**src/rtl/jmb_pixel_stream_src.sv**
```systemverilog
// rtl/jmb_pixel_stream_src.sv - raster pixel source reading a frame from sync memory into a valid/ready stream
// Optional sof_out/eol_out outputs are enabled with JMB_PIXEL_SRC_SOF_EOL_EN.
module jmb_pixel_stream_src #(
  parameter int DATA_WIDTH = 8,
  parameter int LINE_WIDTH = 10,
  parameter int NUM_LINES  = 10,
  parameter int ADDR_WIDTH = 7,
  parameter int BASE_ADDR  = 0
) (
  input  logic                  clock,
  input  logic                  reset,
  input  logic                  start,
  output logic                  busy,
  output logic                  done,
  output logic                  mem_rd_en,
  output logic [ADDR_WIDTH-1:0] mem_rd_addr,
  input  logic [DATA_WIDTH-1:0] mem_rd_data,
  output logic                  valid_out,
  input  logic                  ready_in,
  output logic [DATA_WIDTH-1:0] data_out
`ifdef JMB_PIXEL_SRC_SOF_EOL_EN
  ,
  output logic                  sof_out,
  output logic                  eol_out
`endif
);

  localparam int TOTAL = LINE_WIDTH * NUM_LINES;
  localparam int CNT_W = $clog2(TOTAL + 1);
  localparam int COL_W = (LINE_WIDTH > 1) ? $clog2(LINE_WIDTH) : 1;
  localparam int ROW_W = (NUM_LINES > 1) ? $clog2(NUM_LINES) : 1;

  localparam logic [CNT_W-1:0] TOTAL_C  = CNT_W'(TOTAL);
  localparam logic [CNT_W-1:0] LAST_C   = CNT_W'(TOTAL - 1);
  localparam logic [COL_W-1:0] LAST_COL = COL_W'(LINE_WIDTH - 1);
  localparam logic [ROW_W-1:0] LAST_ROW = ROW_W'(NUM_LINES - 1);

  typedef enum logic [1:0] {
    S_IDLE,
    S_RUN,
    S_DRAIN,
    S_DONE
  } state_t;

  state_t                state_q, state_d;
  logic [CNT_W-1:0]      rd_cnt_q, rd_cnt_d;
  logic [CNT_W-1:0]      pix_cnt_q, pix_cnt_d;
  logic [COL_W-1:0]      col_q, col_d;
  logic [ROW_W-1:0]      row_q, row_d;
  logic [DATA_WIDTH-1:0] buf0_q, buf0_d;
  logic [DATA_WIDTH-1:0] buf1_q, buf1_d;
  logic [1:0]            occ_q, occ_d;
  logic                  inflight_q, inflight_d;

  logic                  xfer;
  logic [2:0]            pending;

  assign valid_out   = (occ_q != 2'd0);
  assign data_out    = valid_out ? buf0_q : '0;
  assign xfer        = valid_out && ready_in;
  assign mem_rd_addr = ADDR_WIDTH'(BASE_ADDR) + ADDR_WIDTH'(rd_cnt_q);

`ifdef JMB_PIXEL_SRC_SOF_EOL_EN
  // Head pixel position is the transfer-side col/row, so these hold with data_out under stalls.
  assign sof_out = valid_out && (col_q == '0) && (row_q == '0);
  assign eol_out = valid_out && (col_q == LAST_COL);
`endif

  // Entries left after this edge; counting the pop keeps one read per clock with the sink ready.
  assign pending = {1'b0, occ_q} + {2'b0, inflight_q} - {2'b0, xfer};

  always_comb begin
    state_d    = state_q;
    rd_cnt_d   = rd_cnt_q;
    pix_cnt_d  = pix_cnt_q;
    col_d      = col_q;
    row_d      = row_q;
    mem_rd_en  = 1'b0;
    busy       = 1'b0;
    done       = 1'b0;
    inflight_d = 1'b0;

    if (xfer) begin
      pix_cnt_d = pix_cnt_q + 1'b1;
      if (col_q == LAST_COL) begin
        col_d = '0;
        row_d = (row_q == LAST_ROW) ? '0 : row_q + 1'b1;
      end else begin
        col_d = col_q + 1'b1;
      end
    end

    case (state_q)
      S_IDLE: begin
        if (start) begin
          state_d   = S_RUN;
          rd_cnt_d  = '0;
          pix_cnt_d = '0;
        end
      end
      S_RUN: begin
        busy = 1'b1;
        if ((rd_cnt_q < TOTAL_C) && (pending < 3'd2)) begin
          mem_rd_en  = 1'b1;
          inflight_d = 1'b1;
          rd_cnt_d   = rd_cnt_q + 1'b1;
          if (rd_cnt_q == LAST_C) begin
            state_d = S_DRAIN;
          end
        end
      end
      S_DRAIN: begin
        busy = 1'b1;
        if (xfer && (pix_cnt_q == LAST_C)) begin
          state_d = S_DONE;
        end
      end
      S_DONE: begin
        done      = 1'b1;
        state_d   = S_IDLE;
        rd_cnt_d  = '0;
        pix_cnt_d = '0;
        col_d     = '0;
        row_d     = '0;
      end
      default: state_d = S_IDLE;
    endcase
  end

  // Two-entry FIFO kept as a shift register: buf0 is always the head.
  always_comb begin
    buf0_d = buf0_q;
    buf1_d = buf1_q;
    occ_d  = occ_q;
    case ({inflight_q, xfer})
      2'b10: begin
        if (occ_q == 2'd0) buf0_d = mem_rd_data;
        else               buf1_d = mem_rd_data;
        occ_d = occ_q + 2'd1;
      end
      2'b01: begin
        buf0_d = buf1_q;
        occ_d  = occ_q - 2'd1;
      end
      2'b11: begin
        if (occ_q == 2'd1) begin
          buf0_d = mem_rd_data;
        end else begin
          buf0_d = buf1_q;
          buf1_d = mem_rd_data;
        end
      end
      default: ;
    endcase
  end

  always_ff @(posedge clock or posedge reset) begin
    if (reset) begin
      state_q    <= S_IDLE;
      rd_cnt_q   <= '0;
      pix_cnt_q  <= '0;
      col_q      <= '0;
      row_q      <= '0;
      buf0_q     <= '0;
      buf1_q     <= '0;
      occ_q      <= 2'd0;
      inflight_q <= 1'b0;
    end else begin
      state_q    <= state_d;
      rd_cnt_q   <= rd_cnt_d;
      pix_cnt_q  <= pix_cnt_d;
      col_q      <= col_d;
      row_q      <= row_d;
      buf0_q     <= buf0_d;
      buf1_q     <= buf1_d;
      occ_q      <= occ_d;
      inflight_q <= inflight_d;
    end
  end

endmodule

```
**config.mk**
```make
export PLATFORM = asap7
export DESIGN_NAME = jmb_pixel_stream_src
export DESIGN_NICKNAME = d
export VERILOG_FILES = /design/src/rtl/jmb_pixel_stream_src.sv
export SDC_FILE = /design/constraint.sdc
export NUM_CORES = 1
export LEC_CHECK = 0
export ABC_AREA = 1
export BUFFER_PORTS_ARGS = -buffer_cell BUFx4_ASAP7_75t_R
export CORE_MARGIN = 2
export CORE_UTILIZATION = 63
export CORNER = TC
export DETAILED_ROUTE_END_ITERATION = 8
export PLACE_DENSITY = 0.88
export SLEW_MARGIN = 0
export SYNTH_ARGS = -nofsm -noshare
export SYNTH_HDL_FRONTEND = slang
export SYNTH_SLANG_ARGS = --single-unit
```
**constraint.sdc**
```tcl
# times in ps, capacitances in fF
create_clock -name clock -period 490 [get_ports clock]
set_input_delay 24.5 -clock clock [delete_from_list [all_inputs] [get_ports clock]]
set_output_delay 24.5 -clock clock [all_outputs]
set_load 1 [all_outputs]
```
==> impl_metrics.toml, run 1 <==
[critical_path]
cp_max_fo = 14
cp.arrival_ps = 297
timing_worst_setup_path_type = "reg -> out"
start_kind = "flip-flop"
r2r_slack_ps = 179
cp_top_family = "flip-flops"
cp_num_buf_inv = 1
cp_slowest_stage_delay_ps = 106
cp_cell_sequence = "NAND2x1 > OAI21x1 > NAND3x1 > NOR2x1 > BUFx4"
cpMaxStageDelayCell = "DFFASRHQNx1"
crit_path_end_kind = "output pin"
r2r_start = "inflight_q"
cp_data_required_time_ps = 466
cp-startpoint = "inflight_q"

[synthesis]
netlist_area_sq_um = 32.1
post-synth-top-area-fraction_pct = 41.3
synth_area_leaders = "DFFASRHQNx1, NOR2x1, NAND2x1"
synth_cells = 235
yosysUniqueCellTypes = 30
yosys.area.top_type = "DFFASRHQNx1"
synth-seq-area-share_pct = 41.3
synth.avg_cell_area_sq_um = 0.137
yosys_warnings = 1
yosys_register_bits = 35

[sta]
hold_viol = 0
post-route-min-period_ps = 321
setup_violations = 0
grt_setup_unrepaired = "no"
slew_headroom_pct = 54.9
fin_crit_sh_pct = 65.6
skew_ps = 4.76
tightest_slew_ps = 144
setup-tns-final_ps = 0
slew_violations = 0
fmax_mhz = 3110

[grt]
grt-busiest-layer = "M2"
m2_usage_pct = 12.5
grt.total_usage_pct = 5.42
grt_pass1_vias = 1871
grt_max_degree = 36
grt.overflow.total = 0
m4_usage_pct = 2.04
use_m3_pct = 10.4
grt_pass1_wl_um = 880

[layout]
multi_input_area_sq_um = 15.9
antenna_cells = 0
fillCellCount = 247
syn_to_final_growth_pct = 18.5
most-common-layout-cells = "DFFASRHQNx1, TIEHIx1, INVx1"
final_layout_size_suffix_gt1_share_pct = 31.3
final_nets = 311
seqCellArea_sq_um = 13.3

[clock_tree]
cts_hold_buf = 0
cts_tree = "done"
cts_made_buffers = 5
cts_resized = 0
clk_pin_slew_ps = 31
postCtsSetupRepairBufs = 0
htree_levels = 2
cts_sinks = 35
clockBufferDepth = 2
root_buffer = "BUFx2"
clock_latency_ps = 52

[outcome]
outcome = "finished, final reports clean"

[pwr]
report.power.total_mw = 0.455
ir_drop_v = 0.00269
cellLeakagePower_nw = 26.3
power_density_nw_per_um2 = 11900

[min_path]
hp-class = "in -> async"

[detailed_routing]
drc_errors = 0
drt_iter0_drc = 39
ant_nets = 0
firstDrtPassIters = 3
wl_per_cell_um = 1.51
wirelength_um = 528
vias_per_cell = 5.99
vias = 2096

[floorplan]
die_w_um = 11.1
initial_core_util_pct = 67.3
core_sq_um = 47.7
io_pins = 31
die_height_um = 11.1
core.rowCount = 25
die-area_sq_um = 124

[placed_design]
place_congestion = 0.557
dpl.hpwl_um = 416
portBuffers = 30

[flow_run]
cap_viol_max_count = 0
[tightest hold or removal path: stages]
cell and delay [ps]:
BUFx4 22, INVx1 8, BUFx3 46
[area by class of cell]
type                            count  share of cell area [%]
Multi-Input combinational cell    150                    41.8
Clock buffer                        8                    2.07
Sequential cell                    35                    34.8
Tie cell                           35                    4.02
Timing Repair Buffer               31                    8.27
Tap cell                           50                    3.83
Inverter                           41                    5.21
[cell families after synthesis]
group                  after synthesis  synth area share (%)
AO/OA/AOI/OAI                       61                  20.9
XOR/XNOR                             4                  2.00
buffers and inverters               49                  9.07
flip-flops                          35                  41.3
other                                1                 0.136
AND/OR/NAND/NOR                     85                  26.6
[state kept, by name, indices dropped and copies added (netlist names)]
signal,cells
occ_q,2
buf1_q,8
inflight_q,1
state_q,2
buf0_q,8
rd_cnt_q,7
pix_cnt_q,7
[power by group]
part / switching, mW / internal (mW) / total [mW] / leakage (nW)
Clock: 0.0270 / 0.0260 / 0.0529 / 0.887
Combinational: 0.139 / 0.118 / 0.256 / 19.7
Sequential: 0.0286 / 0.117 / 0.145 / 5.76
[cell usage after synthesis]
cell          n
DFFASRHQNx1  35
INVx1        33
NOR2x1       30
NAND2x1      25
AOI21x1      17
AO21x1       12
OA21x2       11
OAI21x1      11
OA211x2       8
AND2x2        6
NAND2x2       6
NAND3x1       5
AND3x2        4
BUFx6f        4
INVx2         4
AND3x1        3
INVx3         3
NOR2x2        3
XOR2x2        3
BUFx2         2
AND2x4        1
AND3x4        1
AO21x2        1
AO31x2        1
BUFx3         1
BUFx4f        1
INVx4         1
OR2x2         1
TIEHIx1       1
XNOR2x2       1
[routing by layer]
metal,routed length (um),share of wire [%]
M7,0,0
M6,0,0
M5,13,2.5
M4,51,9.7
M3,257,49
M2,206,39
[through the flow]
stage               cell area (sq um)  worst slack, ps  std cells  hold slack (ps)  utilization (%)
finish                           38.1              169        350             9.95             79.8
global route                     38.1              153        350             11.0             79.8
CTS                              38.1              166        350             12.3             79.8
detailed placement               37.3              184        342             64.1             78.1
global placement                 37.3              191        342             64.5             78.1
floorplan                        33.6              252        269             44.6                -
[worst paths after layout]
| path | endpoint | depth (start not counted) |
|---|---|---|
| setup reg to reg | rd_cnt_q[4] | 6 |
| hold reg to reg | rd_cnt_q[6] | 1 |
| max in group asynchronous | pix_cnt_q[5] | 3 |
| min in group clock | pix_cnt_q[1] | 3 |
| setup / recovery | mem_rd_en | 5 |
| hold / removal | buf1_q[0] | 3 |
Note: power is estimated with default switching activity, not from simulation.
==> run 2: changes to the inputs <==
--- a/config.mk
+++ b/config.mk
@@ -8,10 +8,10 @@
 export ABC_AREA = 1
 export BUFFER_PORTS_ARGS = -buffer_cell BUFx4_ASAP7_75t_R
 export CORE_MARGIN = 2
-export CORE_UTILIZATION = 63
+export CORE_UTILIZATION = 53
 export CORNER = TC
 export DETAILED_ROUTE_END_ITERATION = 8
-export PLACE_DENSITY = 0.88
+export PLACE_DENSITY = 0.79
 export SLEW_MARGIN = 0
 export SYNTH_ARGS = -nofsm -noshare
 export SYNTH_HDL_FRONTEND = slang
==> constraint.sdc (replaced) <==
# times in ps, capacitances in fF
create_clock -name clock -period 260 [get_ports clock]
set_input_delay 13 -clock clock [delete_from_list [all_inputs] [get_ports clock]]
set_output_delay 13 -clock clock [all_outputs]
set_load 1 [all_outputs]
==> run 2 against run 1 <==
Flip-flop and latch count unchanged. Non-clock buffer count increased by 33. Utilization is 7.2 points lower. Worst hold slack worse by 7.3 ps. Count of clock-buffer cells in the layout fell by 2. Combinational power increased by 150%. Cell count grew 11%. Critical path depth is 1 higher. Sequential share of layout area shrank 3.5 points. Cell area rose by 11%. Worst setup slack worse by 170 ps. Routed wire length grew 6.1%. Critical path type unchanged. Critical endpoint is now data_out[2]. Largest cell class unchanged. Largest power group unchanged. Highest routed layer unchanged.
==> impl_metrics.toml, run 2 (synthesis gave the netlist of run 1 again) <==
[detailed_routing]
wl_per_cell_um = 1.44
ant_nets = 0
vias_per_cell = 5.69
vias = 2215
firstDrtPassIters = 3
wirelength_um = 560
drt_iter0_drc = 75
drc_errors = 0

[pwr]
ir_drop_v = 0.00591
power_frac_seq_pct = 26.5
pwr-share-comb_pct = 64.0
cellLeakagePower_nw = 32.2
p_switching_mw = 0.425
p_int_mw = 0.573
report.power.total_mw = 0.997
swShare_pct = 42.6
power_density_nw_per_um2 = 23500
power_frac_clock_pct = 9.6

[placed_design]
post_dp_cell_area_sq_um = 38.4
place_ws_ps = 7.07
dpl.hpwl_um = 437
place_congestion = 0.557
portBuffers = 30

[grt]
grt_pass1_vias = 2032
grt_max_degree = 36
grt.total_usage_pct = 5.15
grt.overflow.total = 0
grt_pass1_wl_um = 942

[clock_tree]
cts_made_buffers = 5
cts_tree = "done"
clock_latency_ps = 54
root_buffer = "BUFx2"
clk_pin_slew_ps = 36
cts_sinks = 35
clockBufferDepth = 2
htree_levels = 2

[min_path]
hold_path_end = "buf1_q[6]"
holdPathStages = 4
holdCritStartpoint = "mem_rd_data[6]"
hp-class = "in -> reg"

[critical_path]
start_kind = "flip-flop"
r2r_start = "occ_q[1]"
cp.arrival_ps = 244
timing.rr.end = "pix_cnt_q[1]"
r2r_slack_ps = 7
timing_worst_setup_path_type = "reg -> out"
cp_data_required_time_ps = 247
crit_path_end_kind = "output pin"
ff2ff_path_depth = 7
cp_max_fo = 8

[layout]
seqCellArea_sq_um = 13.3
final_area_sq_um = 42.4
multi_input_area_sq_um = 16.6
final_nets = 344
most-common-layout-cells = "DFFASRHQNx1, TIEHIx1, INVx1"
reg_top3 = "buf0_q: 8 flops, buf1_q: 8 flops"
syn_to_final_growth_pct = 31.8
antenna_cells = 0
final_layout_size_suffix_gt1_share_pct = 42.3
fillCellCount = 297

[sta]
setup_ws_ps = 3.41
grt_setup_unrepaired = "yes"
skew_ps = 4.66
hold_viol = 0
tightest_slew_ps = 109
setup-tns-final_ps = 0
fin_crit_sh_pct = 98.7
slew_headroom_pct = 65.8
holdWs_ps = 2.64
setup_violations = 0
fmax_mhz = 3900
slew_violations = 0
post-route-min-period_ps = 257

[outcome]
outcome = "finished, final reports clean"

[floorplan]
io_pins = 31
die_height_um = 11.8
core.rowCount = 28
core_sq_um = 58.4
die_w_um = 11.8
die-area_sq_um = 139
initial_core_util_pct = 55.0

[flow_run]
cap_viol_max_count = 0
-- run 2: cell types whose count changed in the layout (fill, tap and decap cells not counted), moves of 8 or more --
cell	change
BUFx2	+8
BUFx3	+20
BUFx4	-9
BUFx6f	+12
NOR2x1	-8
NOR2x2	+8
-- run 2: power by group through the flow --
| stage | clock [mW] | combinational [mW] | sequential [mW] |
|---|---|---|---|
| 2_1_floorplan | 0 | 0.416 | 0.263 |
| 3_5_place_dp | 0 | 0.530 | 0.265 |
| 3_3_place_gp | 0 | 0.524 | 0.264 |
| 4_1_cts | 0.0969 | 0.574 | 0.256 |
| 5_1_grt | 0.101 | 0.667 | 0.266 |
| 6_report | 0.0954 | 0.638 | 0.264 |
-- run 2: layout make-up --
type,count,area share (%)
clock buffers,6,1.27
clock inverters,2,0.448
inverters,41,5.03
multi-input cells,150,39.1
flip-flops and latches,35,31.3
well taps,56,3.86
tie cells,35,3.61
repair buffers,64,15.4
-- run 2: routing by layer --
layer	vias to the layer above	track usage [%]	routed length, um
M5	0	1.75	20
M3	102	9.91	275
M1	895	-	-
M2	1195	11.7	214
M6	0	0	0
M4	23	1.82	49
M7	-	0	0
-- run 2: how the worst max path moves through the flow --
| stage | cells after the start | endpoint | slack [ps] | startpoint |
|---|---|---|---|---|
| 4_1_cts | 5 | mem_rd_en | 0.1 | occ_q[0] |
| 6_report | 6 | data_out[2] | 3 | occ_q[1] |
| 3_3_place_gp | 6 | buf0_q[5] | 12 | occ_q[1] |
| 2_1_floorplan | 8 | rd_cnt_q[1] | 22 | state_q[1] |
| 3_5_place_dp | 6 | buf0_q[5] | 7 | occ_q[1] |
| 5_1_grt | 6 | data_out[2] | -6 | occ_q[1] |
-- run 2: metrics by stage --
stage	instances	util [%]
floorplan	269	-
global placement	359	65.8
detailed placement	359	65.8
CTS	382	69.5
global route	389	72.6
finish	389	72.6
-- run 2: worst max-delay path, cell delays in order, from the launching register on --
cell	delay [ps]
DFFASRHQNx1	76
BUFx3	29
NAND2x2	15
BUFx6f	23
INVx8	14
NOR2x2	13
BUFx6f	17
-- run 2: repair_timing --
| action | CTS | global route |
|---|---|---|
| hold buffers | 6 | 3 |
| gates resized for setup | 7 | 34 |
| pin swaps | 3 | 9 |
| setup buffers | 10 | 4 |
| endpoints found under the hold margin | 25 | 6 |
| setup endpoints to repair | 9 | 19 |
==> run 3: changes to the inputs <==
--- a/config.mk
+++ b/config.mk
@@ -7,9 +7,10 @@
 export LEC_CHECK = 0
 export ABC_AREA = 1
 export BUFFER_PORTS_ARGS = -buffer_cell BUFx4_ASAP7_75t_R
-export CORE_MARGIN = 2
+export CORE_MARGIN = 1.5
 export CORE_UTILIZATION = 53
 export CORNER = TC
+export CTS_CLUSTER_DIAMETER = 30
 export DETAILED_ROUTE_END_ITERATION = 8
 export PLACE_DENSITY = 0.79
 export SLEW_MARGIN = 0
==> run 3 against run 2 <==
The flow now finishes with violations (setup timing). Flip-flop and latch count unchanged. Clock skew up 0.80 ps. Die area down 16%. Count of clock-buffer cells in the layout up 1. Non-clock buffer count down 1. Critical path type unchanged.
==> impl_metrics.toml, run 3 (synthesis gave the netlist of run 1 again) <==
[pwr]
cellLeakagePower_nw = 31.6
ir_drop_v = 0.00600
power_density_nw_per_um2 = 23400
report.power.total_mw = 0.971

[detailed_routing]
ant_nets = 0
drt_iter0_drc = 36
wl_m2_um = 228
wl_per_cell_um = 1.48
m3_length_um = 284
route.m4.wl_um = 38
wirelength_um = 573
vias = 2262
vias_per_cell = 5.84
firstDrtPassIters = 3
drc_errors = 0
routed.top_layer = "M5"

[sta]
post-route-min-period_ps = 261
setup_ws_ps = -1.35
tightest_slew_ps = 107
skew_ps = 5.46
hold_viol = 0
fmax_mhz = 3830
slew_violations = 0
grt_setup_unrepaired = "yes"
holdWs_ps = 1.06
slew_headroom_pct = 66.7
setup_violations = 1
fin_crit_sh_pct = 101

[outcome]
outcome = "finished with violations"
violations = "setup timing"

[clock_tree]
clock_latency_ps = 53
cts_tree = "done"
cts_sinks = 35
cts_made_buffers = 5
clk_pin_slew_ps = 35
htree_levels = 2
root_buffer = "BUFx2"
clockBufferDepth = 2

[placed_design]
dpl.hpwl_um = 423
place_congestion = 0.551
portBuffers = 30
post_dp_cell_area_sq_um = 38.8
place_ws_ps = -0.598

[critical_path]
cp_data_required_time_ps = 247
cp.arrival_ps = 248
start_kind = "flip-flop"
cp_max_fo = 4
cp_num_buf_inv = 2
cp_slowest_stage_delay_ps = 76
timing_worst_setup_path_type = "reg -> out"
cp_top_family = "flip-flops"
cp_cell_sequence = "NOR2x1 > NAND2x2 > NAND3x1 > BUFx3 > NOR2x2 > BUFx6f"
crit_path_end_kind = "output pin"
cpMaxStageDelayCell = "DFFASRHQNx1"

[grt]
grt_max_degree = 36
grt.total_usage_pct = 6.34
grt.overflow.total = 0
grt_pass1_wl_um = 957
grt_pass1_vias = 2107

[layout]
antenna_cells = 0
most-common-layout-cells = "DFFASRHQNx1, TIEHIx1, INVx1"
final_nets = 343
reg_top3 = "buf0_q: 8 flops, buf1_q: 8 flops"
fin_util_pct = 71.0
fillCellCount = 327
syn_to_final_growth_pct = 29.0
final_layout_size_suffix_gt1_share_pct = 39.0
final_area_sq_um = 41.5

[min_path]
hp-class = "in -> async"

[floorplan]
initial_core_util_pct = 55.0
core_sq_um = 58.4
die_w_um = 10.8
core.rowCount = 28
die_height_um = 10.8
die-area_sq_um = 116
io_pins = 31

[flow_run]
cap_viol_max_count = 0
## run 3: final timing paths
| check | slack [ps] | cells past startpoint | to | startpoint |
|---|---|---|---|---|
| min in group clock | 2 | 4 | buf0_q[7] | mem_rd_data[7] |
| hold / removal | 1 | 3 | buf0_q[0] | reset |
| hold reg to reg | 65 | 3 | buf0_q[7] | buf1_q[7] |
| max in group asynchronous | 227 | 3 | buf0_q[6] | reset |
| setup reg to reg | 9 | 8 | pix_cnt_q[4] | occ_q[0] |
| setup / recovery | -1 | 6 | mem_rd_en | inflight_q |
## run 3: repair_timing
item,4_1_cts,5_1_grt
pin swaps,7,1
setup buffers,8,9
endpoints found under the hold margin,1,0
resized for setup,11,4
endpoints found under the setup margin,18,18
hold buffers,1,0
## run 3: per-stage QoR
stage	cells	setup TNS, ps
global route	387	-11.2
CTS	378	-4.02
global placement	362	0
floorplan	269	0
finish	387	-1.35
detailed placement	362	-0.797
## run 3: routing by layer
| metal | track usage [%] | vias to the layer above |
|---|---|---|
| M7 | 0 | - |
| M6 | 0 | 0 |
| M5 | 2.05 | 0 |
| M4 | 2.02 | 23 |
| M3 | 12.3 | 90 |
| M2 | 14.5 | 1256 |
| M1 | - | 893 |
## run 3: layout make-up
cell class                 count  area [sq um]  area share [%]
multi-input combinational    150          16.0            38.5
sequential                    35          13.3            32.0
timing repair buffer          63          6.24            15.0
inverter                      41          2.08            5.03
tap                           56          1.63            3.94
tie                           35          1.53            3.69
clock buffer                   7         0.744            1.79
## run 3: power breakdown
group / switching (mW) / total [mW] / internal (mW)
Sequential: 0.0353 / 0.255 / 0.220
Clock: 0.0528 / 0.101 / 0.0486
Combinational: 0.310 / 0.614 / 0.305
## run 3: tightest hold or removal path: cells and delay by family
kind / cells / cell delay [ps]
buf+inv: 3 / 80
